[config.mk]
export PLATFORM = asap7
export DESIGN_NAME = booth_mul_scheduler
export DESIGN_NICKNAME = d
export VERILOG_FILES = /design/src/rtl/booth_sched_pkg.sv /design/src/rtl/booth_mul_scheduler_rr_arbiter.sv /design/src/rtl/booth_mul_scheduler.sv
export SDC_FILE = /design/constraint.sdc
export NUM_CORES = 1
export LEC_CHECK = 0
export BUFFER_PORTS_ARGS = -buffer_cell BUFx4_ASAP7_75t_R
export CELL_PAD_IN_SITES_DETAIL_PLACEMENT = 1
export CELL_PAD_IN_SITES_GLOBAL_PLACEMENT = 1
export CORE_ASPECT_RATIO = 0.6
export CORE_MARGIN = 1
export CORE_UTILIZATION = 30
export CORNER = WC
export CTS_CLUSTER_DIAMETER = 50
export CTS_CLUSTER_SIZE = 40
export DETAILED_ROUTE_END_ITERATION = 8
export PLACE_DENSITY = 0.75
export SLEW_MARGIN = 20
export SYNTH_ARGS = -nofsm -noshare
export SYNTH_HDL_FRONTEND = slang
export SYNTH_SLANG_ARGS = --single-unit
export TNS_END_PERCENT = 20
[constraint.sdc]
# times in ps, capacitances in fF
create_clock -name clk -period 990 [get_ports clk]
set_input_delay 49.5 -clock clk [delete_from_list [all_inputs] [get_ports clk]]
set_output_delay 49.5 -clock clk [all_outputs]
set_load 2 [all_outputs]
[src/rtl/booth_sched_pkg.sv]
// Shared constants for the Booth multiplier scheduler.
// State encodings, default watchdog limit and a width helper.
package booth_sched_pkg;

    localparam logic [2:0] S_IDLE   = 3'd0;
    localparam logic [2:0] S_GRANT  = 3'd1;
    localparam logic [2:0] S_LAUNCH = 3'd2;
    localparam logic [2:0] S_WAIT   = 3'd3;
    localparam logic [2:0] S_RESP   = 3'd4;

    localparam int DEF_TIMEOUT = 128;

    // Bits needed to hold values 0..v-1.
    function automatic int clog2(input int v);
        int r;
        r = 0;
        while ((1 << r) < v) r++;
        return r;
    endfunction

endpackage

[src/rtl/booth_mul_scheduler_rr_arbiter.sv]
// Combinational round-robin pick among the pending requesters.
// Search starts just after ptr and wraps modulo N_REQ.
module rr_arbiter
#(
    parameter int N_REQ = 4,
    parameter int ID_W  = 2
)(
    input  logic [N_REQ-1:0] req,
    input  logic [ID_W-1:0]  ptr,
    output logic [N_REQ-1:0] gnt,
    output logic [ID_W-1:0]  id,
    output logic             any
);

    logic [ID_W:0]   sum;
    logic [ID_W-1:0] idx;
    logic            found;

    assign any = |req;

    // First requesting index at ptr+1, ptr+2, ... wins.
    always_comb begin
        gnt   = '0;
        id    = '0;
        found = 1'b0;
        sum   = '0;
        idx   = '0;
        for (int i = 1; i <= N_REQ; i++) begin
            sum = {1'b0, ptr} + (ID_W+1)'(i);
            if (sum >= (ID_W+1)'(N_REQ))
                sum = sum - (ID_W+1)'(N_REQ);
            idx = sum[ID_W-1:0];
            if (!found && req[idx]) begin
                found    = 1'b1;
                gnt[idx] = 1'b1;
                id       = idx;
            end
        end
    end

endmodule

[src/rtl/booth_mul_scheduler.sv]
// Shares one sequential Booth multiplier among N_REQ clients.
// Round-robin grant, single op in flight, watchdog, tagged response.
module booth_mul_scheduler
    import booth_sched_pkg::*;
#(
    parameter int WIDTH   = 32,
    parameter int N_REQ   = 4,
    parameter int ID_W    = 2,
    parameter int TIMEOUT = DEF_TIMEOUT
)(
    input  logic                   clk,
    input  logic                   rst,
    input  logic [N_REQ-1:0]       req_valid,
    output logic [N_REQ-1:0]       req_ready,
    input  logic [N_REQ*WIDTH-1:0] req_a,
    input  logic [N_REQ*WIDTH-1:0] req_b,
    output logic                   rsp_valid,
    input  logic                   rsp_ready,
    output logic [ID_W-1:0]        rsp_id,
    output logic [2*WIDTH-1:0]     rsp_product,
    output logic                   rsp_err,
    output logic                   mul_start,
    output logic [WIDTH-1:0]       mul_multiplicand,
    output logic [WIDTH-1:0]       mul_multiplier,
    input  logic [2*WIDTH-1:0]     mul_product,
    input  logic                   mul_done
);

    localparam int CNT_W = clog2(TIMEOUT + 1);

    logic [2:0]       state;
    logic [ID_W-1:0]  ptr;
    logic [ID_W-1:0]  win_id;
    logic [N_REQ-1:0] gnt_q;
    logic [ID_W-1:0]  arb_id;
    logic [N_REQ-1:0] arb_gnt;
    logic             arb_any;
    logic             done_q;
    logic [CNT_W-1:0] cnt;
    logic             done_edge;
    logic             tmo;

    rr_arbiter #(
        .N_REQ(N_REQ),
        .ID_W (ID_W)
    ) u_arb (
        .req(req_valid),
        .ptr(ptr),
        .gnt(arb_gnt),
        .id (arb_id),
        .any(arb_any)
    );

    assign req_ready = (state == S_GRANT) ? gnt_q : '0;
    assign mul_start = (state == S_LAUNCH);

    // cnt is zero only in the first WAIT cycle, where a stale done
    // level left over from the previous op must not count.
    assign done_edge = mul_done & ~done_q & (cnt != '0);
    assign tmo       = (cnt == CNT_W'(TIMEOUT - 1));

    // Main control: arbitration, operand capture, wait and response.
    always_ff @(posedge clk or posedge rst) begin
        if (rst) begin
            state            <= S_IDLE;
            ptr              <= ID_W'(N_REQ - 1);
            win_id           <= '0;
            gnt_q            <= '0;
            done_q           <= 1'b0;
            cnt              <= '0;
            mul_multiplicand <= '0;
            mul_multiplier   <= '0;
            rsp_valid        <= 1'b0;
            rsp_id           <= '0;
            rsp_product      <= '0;
            rsp_err          <= 1'b0;
        end else begin
            case (state)
                S_IDLE: begin
                    if (arb_any) begin
                        win_id <= arb_id;
                        gnt_q  <= arb_gnt;
                        state  <= S_GRANT;
                    end
                end
                S_GRANT: begin
                    if (|(req_valid & gnt_q)) begin
                        mul_multiplicand <=
                            req_a[int'(win_id)*WIDTH +: WIDTH];
                        mul_multiplier   <=
                            req_b[int'(win_id)*WIDTH +: WIDTH];
                        ptr   <= win_id;
                        state <= S_LAUNCH;
                    end else begin
                        state <= S_IDLE;
                    end
                end
                S_LAUNCH: begin
                    cnt   <= '0;
                    state <= S_WAIT;
                end
                S_WAIT: begin
                    done_q <= mul_done;
                    if (cnt != CNT_W'(TIMEOUT))
                        cnt <= cnt + 1'b1;
                    if (done_edge) begin
                        rsp_valid   <= 1'b1;
                        rsp_id      <= win_id;
                        rsp_product <= mul_product;
                        rsp_err     <= 1'b0;
                        state       <= S_RESP;
                    end else if (tmo) begin
                        rsp_valid   <= 1'b1;
                        rsp_id      <= win_id;
                        rsp_product <= '0;
                        rsp_err     <= 1'b1;
                        state       <= S_RESP;
                    end
                end
                S_RESP: begin
                    if (rsp_ready) begin
                        rsp_valid <= 1'b0;
                        state     <= S_IDLE;
                    end
                end
                default: state <= S_IDLE;
            endcase
        end
    end

endmodule

Word level (Yosys, flattened, before mapping)
Cells that the tools add are included.

storage, ports and cells
  bits in registers = 152
  input bits = 328
  output and inout port bits = 137
  logic and storage cells = 124

operators by class
  add/subtract/negate cells = 9
  reductions and logical operators = 23
  shift-type cells = 2
  bitwise gates (word level) = 7
  muxes and demuxes = 49
  magnitude comparators = 12
  equal/unequal tests = 10

operators with widths
  kind                                                  number
  variable part select 128 x 8 -> 32 bit                2
  two-way mux 64 bit                                    2
  two-way mux 2 bit                                     11
  two-way mux 4 bit                                     5
  one-hot mux 8 bit (2 select lines)                    1
  two-way mux 1 bit                                     15
  one-hot mux 3 bit (5 select lines)                    1
  >= comparator 3 bit (second input constant)           4
  < comparator 2 x 3 -> 1 bit (second input constant)   4
  two-way mux 3 bit                                     4
  bitwise OR 4 bit                                      3
  adder 8 x 1 -> 8 bit (second input constant)          1
  binary-select mux 1 bit (select 2 bit)                4
  demux 1 bit (select 2 bit)                            4
  == test 8 x 7 -> 1 bit (second input constant)        1
  >= comparator 2 x 1 -> 1 bit (second input constant)  4
  two-way mux 8 bit                                     1
  != test 8 bit (second input constant)                 1
  AND reduction 2 bit                                   4
  nonzero test 8 bit                                    1
  OR reduction 4 bit                                    2
  subtractor 2 x 1 -> 2 bit (second input constant)     4
  logical AND 1 bit                                     7
  adder 2 x 2 -> 3 bit (second input constant)          2
  15 further kinds                                      24

Depth between registers and ports, before layout
Gate-level depths: netlist of the first run.

  word-level depth = 15
  depth in mapped cells = 9
  gate-level depth less buffers = 5

Hierarchy
From an unflattened synthesis of the first run, not the netlist that was laid out.

unflattened totals
  cell total of the unflattened synthesis = 1033
  area, all modules = 154.198 µm²

by module, submodules not included
  module               area each (µm²)  cells an instance  times used  sequential area each (µm²)
  booth_mul_scheduler  150.947          1001               1           57.620
  rr_arbiter           3.251            32                 1           0.000

Worst setup path after synthesis of the first run
Ideal clock, no wire load.

  path type = register -> register
  start = register state[1]
  end = register rsp_product[2]
  setup time = 35.4 ps
  path buffers = 2
  period minus slack after synthesis = 428.5 ps
  slack = 561.5 ps
  data required time = 954.6 ps
  arrival time = 393.2 ps
  stages on the path, launching flop included = 7
  path through = DFFASRHQNx1 INVx1 AND3x1 AND4x2 BUFx3 BUFx2 AO22x1

on the way
  word-level cells in the longest chain between the ends = 2

RTL lines
  element                               RTL line                    RTL
  from (decl)                           booth_mul_scheduler.sv:31   logic [2:0] state;
  from (signal assigned)                booth_mul_scheduler.sv:65   state <= S_IDLE;
  from (signal assigned)                booth_mul_scheduler.sv:83   state <= S_GRANT;
  from (signal assigned)                booth_mul_scheduler.sv:93   state <= S_LAUNCH;
  == test 3 x 2 -> 1 bit                booth_mul_scheduler.sv:78   case (state)
  AND reduction 2 bit (no source line)  n/a
  to (signal assigned)                  booth_mul_scheduler.sv:109  rsp_product <= mul_product;
  to (decl)                             booth_mul_scheduler.sv:20   output logic [2*WIDTH-1:0] rsp_product,

Every way passes these cells.
A chain may end at the register's enable or synchronous reset.

Final worst setup path of the first run
  start = register state[0]
  end = register rsp_product[28]

Same word-level chain as after synthesis.

==> results of run 1 <==
[critical path, delay by kind of cell, from the launching register on]
kind,cells,cell delay (ps)
simple gates,3,269
buf+inv,2,153
compound gates,1,74
flops,1,139
[sequential cells by signal (all words and copies together) (netlist names)]
name	count
rsp_product	64
mul_multiplicand	32
mul_multiplier	32
cnt	8
gnt_q	4
state	3
ptr	2
rsp_id	2
win_id	2
done_q	1
rsp_err	1
rsp_valid	1
[power by group]
part / leakage, nW / internal, mW / switching [mW]
combinational: 1640 / 0.312 / 0.289
sequential: 370 / 0.240 / 0.0294
clock: 148 / 0.0997 / 0.0765
total: 2160 / 0.652 / 0.394
[worst max path at each step]
| stage | start | endpoint | slack [ps] | cells past startpoint |
|---|---|---|---|---|
| after floorplan | rst | ptr[0] | 14 | 1 |
| after global placement | state[0] | rsp_product[29] | 353 | 6 |
| after detailed placement | state[0] | rsp_product[28] | 337 | 6 |
| after CTS | state[0] | rsp_product[31] | 330 | 6 |
| after global routing | state[0] | rsp_product[28] | 298 | 6 |
| final | state[0] | rsp_product[28] | 317 | 6 |
[synthesized netlist by cell type, types with 12 or more instances]
master       instances  share of area, %
NAND2x1            138               8.8
AO21x1              24               1.5
OR3x1               13              0.83
OAI21x1             69               5.8
INVx1              281               8.9
DFFASRHQNx1        152                42
AND2x2              12              0.76
OA21x2              78               5.8
BUFx2               58               3.1
BUFx3               14              0.89
OA211x2            131                11
AO22x1              56               5.3
[kinds of logic (layout without fill, tap and decap cells)]
| kind of cell | count (synthesis) | count (layout) |
|---|---|---|
| xor+xnor | 2 | 2 |
| other cells | 1 | 152 |
| buf+inv | 360 | 882 |
| compound gates | 378 | 378 |
| simple gates | 193 | 193 |
| flops | 152 | 152 |
[metrics by stage]
step	hold slack, ps	power [mW]	instance area, µm²
3_5_place_dp	84.2	0.871	191
5_1_grt	-0.184	1.09	207
2_1_floorplan	60.5	0.698	144
4_1_cts	0.0657	1.05	206
3_3_place_gp	83.8	0.864	191
6_report	3.95	1.05	207
[what timing repair did]
item / CTS / global route
setup buffers: 0 / 0
endpoints found under the setup margin: 0 / 0
hold buffers: 84 / 4
hold endpoints to repair: 84 / 4
[metal layers]
layer / global-route usage, % / share of wire (%) / up-vias
M3: 19.1 / 45 / 780
M5: 7.06 / 13 / 2
M2: 20.6 / 35 / 6729
M1: - / - / 4709
M4: 3.72 / 7.9 / 442
M7: 0 / 0.021 / -
M6: 0 / 0 / 2
[cell type report]
type	instances	area, µm²
sequential	152	57.6
timing repair buffer	568	55.6
fill	3043	247
tie	152	6.65
clock buffer	17	5.31
clock inverter	15	3.59
inverter	282	12.4
multi-input combinational	573	61.4
tap	153	4.46
==> impl_results.md, run 1 <==
- Outcome: completed
- Chip Width: 29.7 µm
- Clock root cell: BUFx8
- Setup ws final: 317 ps
- Clock Latency Late Sink: 114 ps
- Layout Skew: 8.69 ps
- Slew margin rel.: 23.9%
- Sink Count: 152
- Clock buffer count from CTS: 17
- CORE AREA: 454 µm²
- Largest family of logic cells by synthesized area: compound AO/OA/AOI/OAI gates
- CTS tree: built
- Worst-Margin Slew: 244 ps
- Highest-count cells in the layout ignoring fill and taps: BUFx4, INVx1, DFFASRHQNx1, TIEHIx1, NAND2x1
- Final Max Tran Viols: 0
- M2 wire length: 1630 µm
- Peak VDD IR: 0.00169 V
- Post-synthesis adder-cell area fraction: 0%
- Hold_sp: rsp_ready
- Routed vias: 12700
- Iter 0 DRT Violations: 230
- Min cycle time layout: 673 ps
- Remaining Overflow, GRT: 0
- Pre-CTS setup slack: 337 ps
- Worst hold path depth: 4
- Port-buffer cells: 464
- Max cap viols: 0
- Final setup vio count: 0
- Vias in the first global route: 12500
- CP cell instances: INVx4, AND3x1, AND4x2, NOR2x2, BUFx2, AO22x1
- Post-synthesis xor/xnor area fraction: 0.233%
- GR Util All Layers: 10.2%
- PD cells: 5070 mW/mm²
- FF-to-FF setup slack: 317 ps
- Layout area overhead: 50.3%
- Effective utilization at floorplan: 30.3%
- Maximum clock path buffer count: 2
- Routed M3 length: 2090 µm
- Synth warnings: 1
- Crit path capture type: register
- Post-Route Setup TNS: 0 ps
- DR WL M4: 371 µm
- Drt drc: 0
- Layout cell share with drive strength beyond 1: 48.0%
- Cell leakage power: 2160 nW
- Cell Area, Synth: 138 µm²
- Antenna diode count: 0
- Synth Register Bits: 152
- Utilization after layout: 45.5%
- Post-synthesis compound-gate area fraction: 31.6%
- Vias/cell: 6.62
- Final Cycle Share: 68.0%
- Final hold violation count: 0
- Ys flop type: DFFASRHQNx1
- FF-to-FF Start: state[0]
- Largest net degree at the start of global routing: 90
- DIE HEIGHT: 18.6 µm
- Netlist cell types: 34
- Gp weighted congestion: 0.574
- Crit Path Class: register to register
- Simple-gate area share of the yosys netlist: 12.7%
- # nets final: 2074
- Commonest non-fill, non-tap cell in the layout: BUFx4
- Worst path arrival time: 775 ps
- Full die area: 551 µm²
- Dpl hpwl: 3590 µm
- Cell count of the worst reg-to-reg path: 6
- DRT antenna net count: 0
- Sequential fraction of the synthesis area: 41.8%
- Non-Filler Instances: 1912
- Crit-path max cell delay: 139 ps
- RR Endpoint: rsp_product[28]
- CTS H-Tree Depth: 4
- Avg WL per Cell: 2.45 µm
- Unrepaired setup endpoints after global routing: false
- Cells after synthesis: 1086
- Inst Count DP: 1790
- Drt pass-1 iters: 4
- Row count: 61
- Detailed Route WL: 4680 µm
- Hold Path Sink: state[2]
- Worst-path clk slew: 21 ps
- Slowest CP cell: DFFASRHQNx1
- Syn_area_per_cell: 0.127 µm²
- Share of async-settable or async-resettable flops after synthesis: 100%
- # IOs: 465
- Resized cells post-CTS: 0
- Max Fclk: 1.49 GHz
- Req. time, crit path: 1092 ps
- First-pass GRT wire length: 7010 µm
- HP Class: input port to register
- Startpoint types: register
- CP max FO: 44
Note: power is estimated with default switching activity, not from simulation.
==> run 2: changes to the inputs <==
--- a/config.mk
+++ b/config.mk
@@ -15,7 +15,7 @@
 export CTS_CLUSTER_DIAMETER = 50
 export CTS_CLUSTER_SIZE = 40
 export DETAILED_ROUTE_END_ITERATION = 8
-export PLACE_DENSITY = 0.75
+export PLACE_DENSITY = 0.72
 export SLEW_MARGIN = 20
 export SYNTH_ARGS = -nofsm -noshare
 export SYNTH_HDL_FRONTEND = slang
==> constraint.sdc (replaced) <==
# times in ps, capacitances in fF
create_clock -name clk -period 710 [get_ports clk]
set_input_delay 35.5 -clock clk [delete_from_list [all_inputs] [get_ports clk]]
set_output_delay 35.5 -clock clk [all_outputs]
set_load 2 [all_outputs]
==> run 2 against run 1 <==
- via count up 1.9%
- clock power rose by 38%
- combinational power up 44%
- clock skew is 0.12 ps lower
- utilization increased by 1.1 points
- register-to-register slack got worse by 150 ps
- setup slack got worse by 150 ps
- non-clock buffer count up 58
- critical path type unchanged
==> impl_results.md, run 2 (synthesized netlist as in run 1, its figures left out) <==
- Outcome: completed
- CP cell instances: INVx4, AND3x1, AND4x2, BUFx3, AO22x1
- CORE AREA: 454 µm² (unchanged)
- Sink Count: 152 (unchanged)
- Layout cell share with drive strength beyond 1: 49.7% (+1.7 points)
- Worst-path clk slew: 20 ps (about the same)
- Crit Path Class: register to register
- # IOs: 465 (unchanged)
- Max reg flops: 64 (unchanged)
- PD cells: 6990 mW/mm² (+38%)
- Clock share of power: 16.4% (-0.4 points)
- Row count: 61 (unchanged)
- CTS H-Tree Depth: 4 (unchanged)
- Routed M3 length: 2040 µm (-2.0%)
- Max Fclk: 1.83 GHz (+23%)
- Cell count of the worst reg-to-reg path: 5 (-1)
- Crit-path max cell delay: 136 ps (-4 ps)
- Critical path's top delay family: buffers and inverters
- Crit path capture type: register
- Startpoint types: register
- Drt pass-1 iters: 4 (unchanged)
- Layout area overhead: 54.0%
- Min cycle time layout: 548 ps (-125 ps)
- Vias in the first global route: 12600 (+0.96%)
- Comb pwr share: 58.4% (+1.0 points)
- Worst-Margin Slew: 244 ps (-0.0646 ps)
- Final Cycle Share: 77.1% (+9.2 points)
- GR Util All Layers: 10.1% (-0.10 points)
- Commonest non-fill, non-tap cell in the layout: BUFx4
- Switch Pwr: 0.548 mW (+39%)
- CTS tree: built
- Switching part of the total: 36.9% (-0.68 points)
- Chip Width: 29.7 µm (unchanged)
- Final setup vio count: 0 (unchanged)
- Vias/cell: 6.55 (-1.1%)
- Peak VDD IR: 0.00241 V (+42%)
- Remaining Overflow, GRT: 0 (unchanged)
- Routed vias: 12900 (+1.9%)
- Gp weighted congestion: 0.573 (-0.30%)
- Port-buffer cells: 464 (unchanged)
- Largest net degree at the start of global routing: 101 (+12%)
- Detailed Route WL: 4660 µm (-0.32%)
- Reg power frac: 25.3% (-0.4 points)
- RR Endpoint: rsp_product[26]
- Internal power: 0.933 mW (+43%)
- Avg WL per Cell: 2.37 µm (-3.3%)
- Slew margin rel.: 23.9% (about the same)
- Unrepaired setup endpoints after global routing: false
- # nets final: 2132 (+2.8%)
- Hold_sp: req_valid[1]
- Hold Path Sink: gnt_q[3]
- Max cap viols: 0 (unchanged)
- Top reg by flops: rsp_product
- HP Class: input port to register
- Worst path arrival time: 626 ps (-149 ps)
- Worst hold path depth: 4 (unchanged)
- DIE HEIGHT: 18.6 µm (unchanged)
- Post-Route Setup TNS: 0 ps (unchanged)
- Cell leakage power: 2280 nW (+5.4%)
- Iter 0 DRT Violations: 401 (+74%)
- Req. time, crit path: 789 ps (-303 ps)
- Effective utilization at floorplan: 30.3% (unchanged)
- M2 wire length: 1630 µm (+0.49%)
- Clock buffer count from CTS: 17 (unchanged)
- Slowest CP cell: DFFASRHQNx1
- First-pass GRT wire length: 6950 µm (-0.84%)
- Final hold violation count: 0 (unchanged)
- Biggest regs: rsp_product (64), mul_multiplicand (32), mul_multiplier (32)
- FF-to-FF setup slack: 162 ps (-155 ps)
- Non-Filler Instances: 1970 (+3.0%)
- Dpl hpwl: 3520 µm (-2.1%)
- Post-CTS Setup Inserts: 0 (unchanged)
- Resized cells post-CTS: 0 (unchanged)
- Inst Count DP: 1795 (+0.28%)
- Clock root cell: BUFx8
- Antenna diode count: 0 (unchanged)
- DR WL M4: 430 µm (+16%)
- Layout Skew: 8.57 ps (-0.120 ps)
- CP max FO: 67 (+52%)
- Highest-count cells in the layout ignoring fill and taps: BUFx4, INVx1, DFFASRHQNx1, TIEHIx1
- DRT antenna net count: 0 (unchanged)
- Final Max Tran Viols: 0 (unchanged)
- Buf+Inv Stages, Crit Path: 2 (unchanged)
- Full die area: 551 µm² (unchanged)
- Maximum clock path buffer count: 2 (unchanged)
- Clock Latency Late Sink: 114 ps (about the same)
- Drt drc: 0 (unchanged)
- FF-to-FF Start: state[0]
-- run 2: changes by cell type in the layout (fill, tap and decap cells not counted), sizes merged --
cell     before  now
BUF         585  645
CKINVDC       9    3
INV         288  292
-- run 2: power groups by stage --
| stage | registers [mW] | logic (mW) | clock network, mW |
|---|---|---|---|
| 2_1_floorplan | 0.367 | 0.605 | 0 |
| 3_5_place_dp | 0.379 | 0.838 | 0 |
| 6_report | 0.375 | 0.866 | 0.243 |
| 4_1_cts | 0.375 | 0.851 | 0.246 |
| 3_3_place_gp | 0.377 | 0.832 | 0 |
| 5_1_grt | 0.380 | 0.911 | 0.253 |
-- run 2: worst max path at each step --
stage,startpoint,end,slack [ps],depth (start not counted)
final,state[0],rsp_product[26],162,5
after global routing,state[0],mul_multiplier[24],150,5
after CTS,state[0],mul_multiplier[15],167,5
after detailed placement,state[0],mul_multiplicand[5],175,5
after global placement,state[0],mul_multiplicand[8],180,5
after floorplan,rst,ptr[0],210,1
-- run 2: what timing repair did --
item | in CTS | in global routing
setup endpoints to repair | 0 | 0
hold endpoints to repair | 144 | 7
hold buffers | 133 | 2
-- run 2: final cells by class --
class	instances	area [µm²]
Clock buffer	19	5.69
Clock inverter	13	1.98
Fill cell	3109	242
Inverter	282	12.5
Multi-Input combinational cell	573	61.4
Sequential cell	152	57.6
Tap cell	153	4.46
Tie cell	152	6.65
Timing Repair Buffer	626	61.8
-- run 2: through the flow --
| step | utilization, % | hold slack (ps) | power [mW] | setup WS [ps] | instance area [µm²] |
|---|---|---|---|---|---|
| final | 46.7 | 10.5 | 1.48 | 162 | 212 |
| after global routing | 46.7 | 8.44 | 1.54 | 150 | 212 |
| after CTS | 46.0 | 4.08 | 1.47 | 167 | 209 |
| after detailed placement | 42.2 | 83.6 | 1.22 | 175 | 192 |
| after global placement | 42.2 | 83.2 | 1.21 | 180 | 192 |
| after floorplan | - | 46.5 | 0.972 | 210 | 144 |
-- run 2: layer usage --
layer / global-route usage, % / vias to the layer above / part of all wire [%]
M7: 0 / - / 0
M6: 0 / 0 / 0
M5: 6.79 / 0 / 12
M4: 4.16 / 424 / 9.2
M3: 18.7 / 862 / 44
M2: 20.5 / 6790 / 35
M1: - / 4825 / -
-- run 2: tightest hold or removal path: stages --
cell	delay, ps
BUFx4	32
OR4x1	28
AND3x1	38
AOI21x1	13
==> run 3: changes to the inputs <==
--- a/config.mk
+++ b/config.mk
@@ -15,7 +15,7 @@
 export CTS_CLUSTER_DIAMETER = 50
 export CTS_CLUSTER_SIZE = 40
 export DETAILED_ROUTE_END_ITERATION = 8
-export PLACE_DENSITY = 0.72
+export PLACE_DENSITY = 0.75
 export SLEW_MARGIN = 20
 export SYNTH_ARGS = -nofsm -noshare
 export SYNTH_HDL_FRONTEND = slang
==> constraint.sdc (replaced) <==
# times in ps, capacitances in fF
create_clock -name clk -period 500 [get_ports clk]
set_input_delay 25 -clock clk [delete_from_list [all_inputs] [get_ports clk]]
set_output_delay 25 -clock clk [all_outputs]
set_load 2 [all_outputs]
==> run 3 against run 2 <==
- die area is the same
- setup slack got worse by 120 ps
- global-route usage rose by 0.46 points
- clock-buffer cell count down 1
- clock skew rose by 1.7 ps
- sequential cell count stayed put
- hold slack lost 8.0 ps
- wire length up 4.7%
- clock power up 40%
- total power increased by 42%
==> impl_results.md, run 3 (synthesized netlist as in run 1, its figures left out) <==
- Outcome: completed
- Worst path arrival time: 538 ps (-89 ps)
- Layout cell share with drive strength beyond 1: 51.3% (+1.6 points)
- Sink Count: 152 (unchanged)
- Startpoint types: register
- Gp weighted congestion: 0.561 (-2.1%)
- DRT antenna net count: 0 (unchanged)
- Clock buffer count from CTS: 17 (unchanged)
- Highest-count cells in the layout ignoring fill and taps: BUFx4, INVx1, BUFx2
- DP Area: 194 µm² (+1.1%)
- PD cells: 9810 mW/mm² (+40%)
- Max reg flops: 64 (unchanged)
- Internal power: 1.32 mW (+41%)
- Row count: 61 (unchanged)
- CTS tree: built
- First-pass GRT wire length: 7240 µm (+4.2%)
- Effective utilization at floorplan: 30.3% (unchanged)
- Max cap viols: 0 (unchanged)
- Layout Skew: 10.2 ps (+1.65 ps)
- Port-buffer cells: 464 (unchanged)
- Final Cycle Share: 91.8% (+15 points)
- Slew margin rel.: 37.0% (+13 points)
- Finished Cell Area: 215 µm² (+1.6%)
- Top reg by flops: rsp_product
- Crit Path Class: register to register
- Maximum clock path buffer count: 2 (unchanged)
- Dpl hpwl: 3690 µm (+4.9%)
- Drt pass-1 iters: 4 (unchanged)
- Iter 0 DRT Violations: 265 (-34%)
- Post-Route Setup TNS: 0 ps (unchanged)
- CP max FO: 67 (unchanged)
- CTS H-Tree Depth: 4 (unchanged)
- Final hold violation count: 0 (unchanged)
- Multi-input gate area: 61.4 µm² (unchanged)
- Comb pwr share: 59.3% (+0.9 points)
- Worst-Margin Slew: 201 ps (-42.1 ps)
- Cell leakage power: 2320 nW (+1.7%)
- Final setup vio count: 0 (unchanged)
- Vias/cell: 6.53 (-0.33%)
- Final Max Tran Viols: 0 (unchanged)
- HP Class: input port to register
- Storage element area: 57.6 µm² (unchanged)
- Min cycle time layout: 459 ps (-88.4 ps)
- Resized cells post-CTS: 0 (unchanged)
- Switch Pwr: 0.792 mW (+45%)
- CP cell instances: INVx4, AND3x1, AND4x2, BUFx6f, AO22x1
- Commonest non-fill, non-tap cell in the layout: BUFx4
- Crit path capture type: register
- Unrepaired setup endpoints after global routing: false
- Max Fclk: 2.18 GHz (+19%)
- Peak VDD IR: 0.00301 V (+25%)
- Antenna diode count: 0 (unchanged)
- Vias in the first global route: 13300 (+5.7%)
- CORE AREA: 454 µm² (unchanged)
- Remaining Overflow, GRT: 0 (unchanged)
- Fill cell count: 3139 (+0.96%)
- Detailed Route WL: 4880 µm (+4.7%)
- Slowest CP cell: DFFASRHQNx1
- Drt drc: 0 (unchanged)
- Full die area: 551 µm² (unchanged)
- Clock share of power: 16.0% (-0.4 points)
- DIE HEIGHT: 18.6 µm (unchanged)
- Layout area overhead: 56.5%
- Avg WL per Cell: 2.40 µm (+1.6%)
- Biggest regs: rsp_product (64), mul_multiplicand (32), mul_multiplier (32)
- # nets final: 2194 (+2.9%)
- Reg power frac: 24.7% (-0.6 points)
- Largest net degree at the start of global routing: 83 (-18%)
- Clock root cell: BUFx8
- GR Util All Layers: 10.5% (+0.46 points)
- Worst-path clk slew: 22 ps (+3 ps)
- # IOs: 465 (unchanged)
- Chip Width: 29.7 µm (unchanged)
- Crit-path max cell delay: 108 ps (-28 ps)
- Routed vias: 13300 (+2.8%)
- Req. time, crit path: 579 ps (-210 ps)
- Clock Latency Late Sink: 116 ps (about the same)
- Switching part of the total: 37.5% (+0.55 points)
- FF-to-FF setup slack: 41 ps (-122 ps)
-- run 3: cell count changes in the layout (fill, tap and decap cells not counted), sizes merged --
cell     delta
INV         -1
BUF        +61
CKINVDC     +1
-- run 3: final cells by class --
class,instances,area share (%)
well taps,153,2.07
repair buffers,688,30.3
clock inverters,13,1.04
flip-flops and latches,152,26.7
inverters,282,5.79
multi-input cells,573,28.5
tie cells,152,3.09
clock buffers,18,2.54
-- run 3: power groups by stage --
stage	Combinational [mW]	Clock, mW	Sequential, mW
2_1_floorplan	0.859	0	0.521
3_3_place_gp	1.21	0	0.525
3_5_place_dp	1.22	0	0.527
4_1_cts	1.25	0.343	0.522
5_1_grt	1.31	0.353	0.528
6_report	1.25	0.339	0.522
-- run 3: path summary, 6_finish.rpt --
path | end | start | cells after the start
max | rsp_product[27] | state[0] | 5
min | mul_multiplier[13] | req_b[77] | 5
max in group asynchronous | cnt[6] | rst | 7
min in group asynchronous | rsp_product[43] | rst | 5
max reg2reg | rsp_product[27] | state[0] | 5
min reg2reg | gnt_q[1] | gnt_q[1] | 1
-- run 3: per-stage QoR --
step           power [mW]  std cells  hold slack [ps]  setup slack, ps  utilization (%)
2_1_floorplan        1.38       1237             36.0             10.5                -
3_3_place_gp         1.73       1820             74.4             60.2             42.7
3_5_place_dp         1.75       1820             74.7             52.1             42.7
4_1_cts              2.12       2012           0.0111             45.4             47.0
5_1_grt              2.19       2031           -0.813             24.1             47.4
6_report             2.11       2031             2.52             40.9             47.4
-- run 3: repair_timing --
| action | in CTS | in global routing |
|---|---|---|
| setup buffers | 0 | 0 |
| endpoints found under the hold margin | 159 | 18 |
| hold buffers | 161 | 17 |
| endpoints found under the setup margin | 0 | 0 |
-- run 3: critical path: cells and delay by family (launching register included) --
kind	cells	cell delay, ps
and+or+nand+nor	2	123
DFF	1	108
buffers and inverters	2	94
AOI/OAI and AO/OA	1	65
-- run 3: routing by layer --
layer / wire length, µm / GRT usage, %
M2: 1600 / 19.7
M3: 2370 / 21.7
M4: 396 / 4.12
M5: 522 / 6.36
M6: 0 / 0
M7: 0 / 0
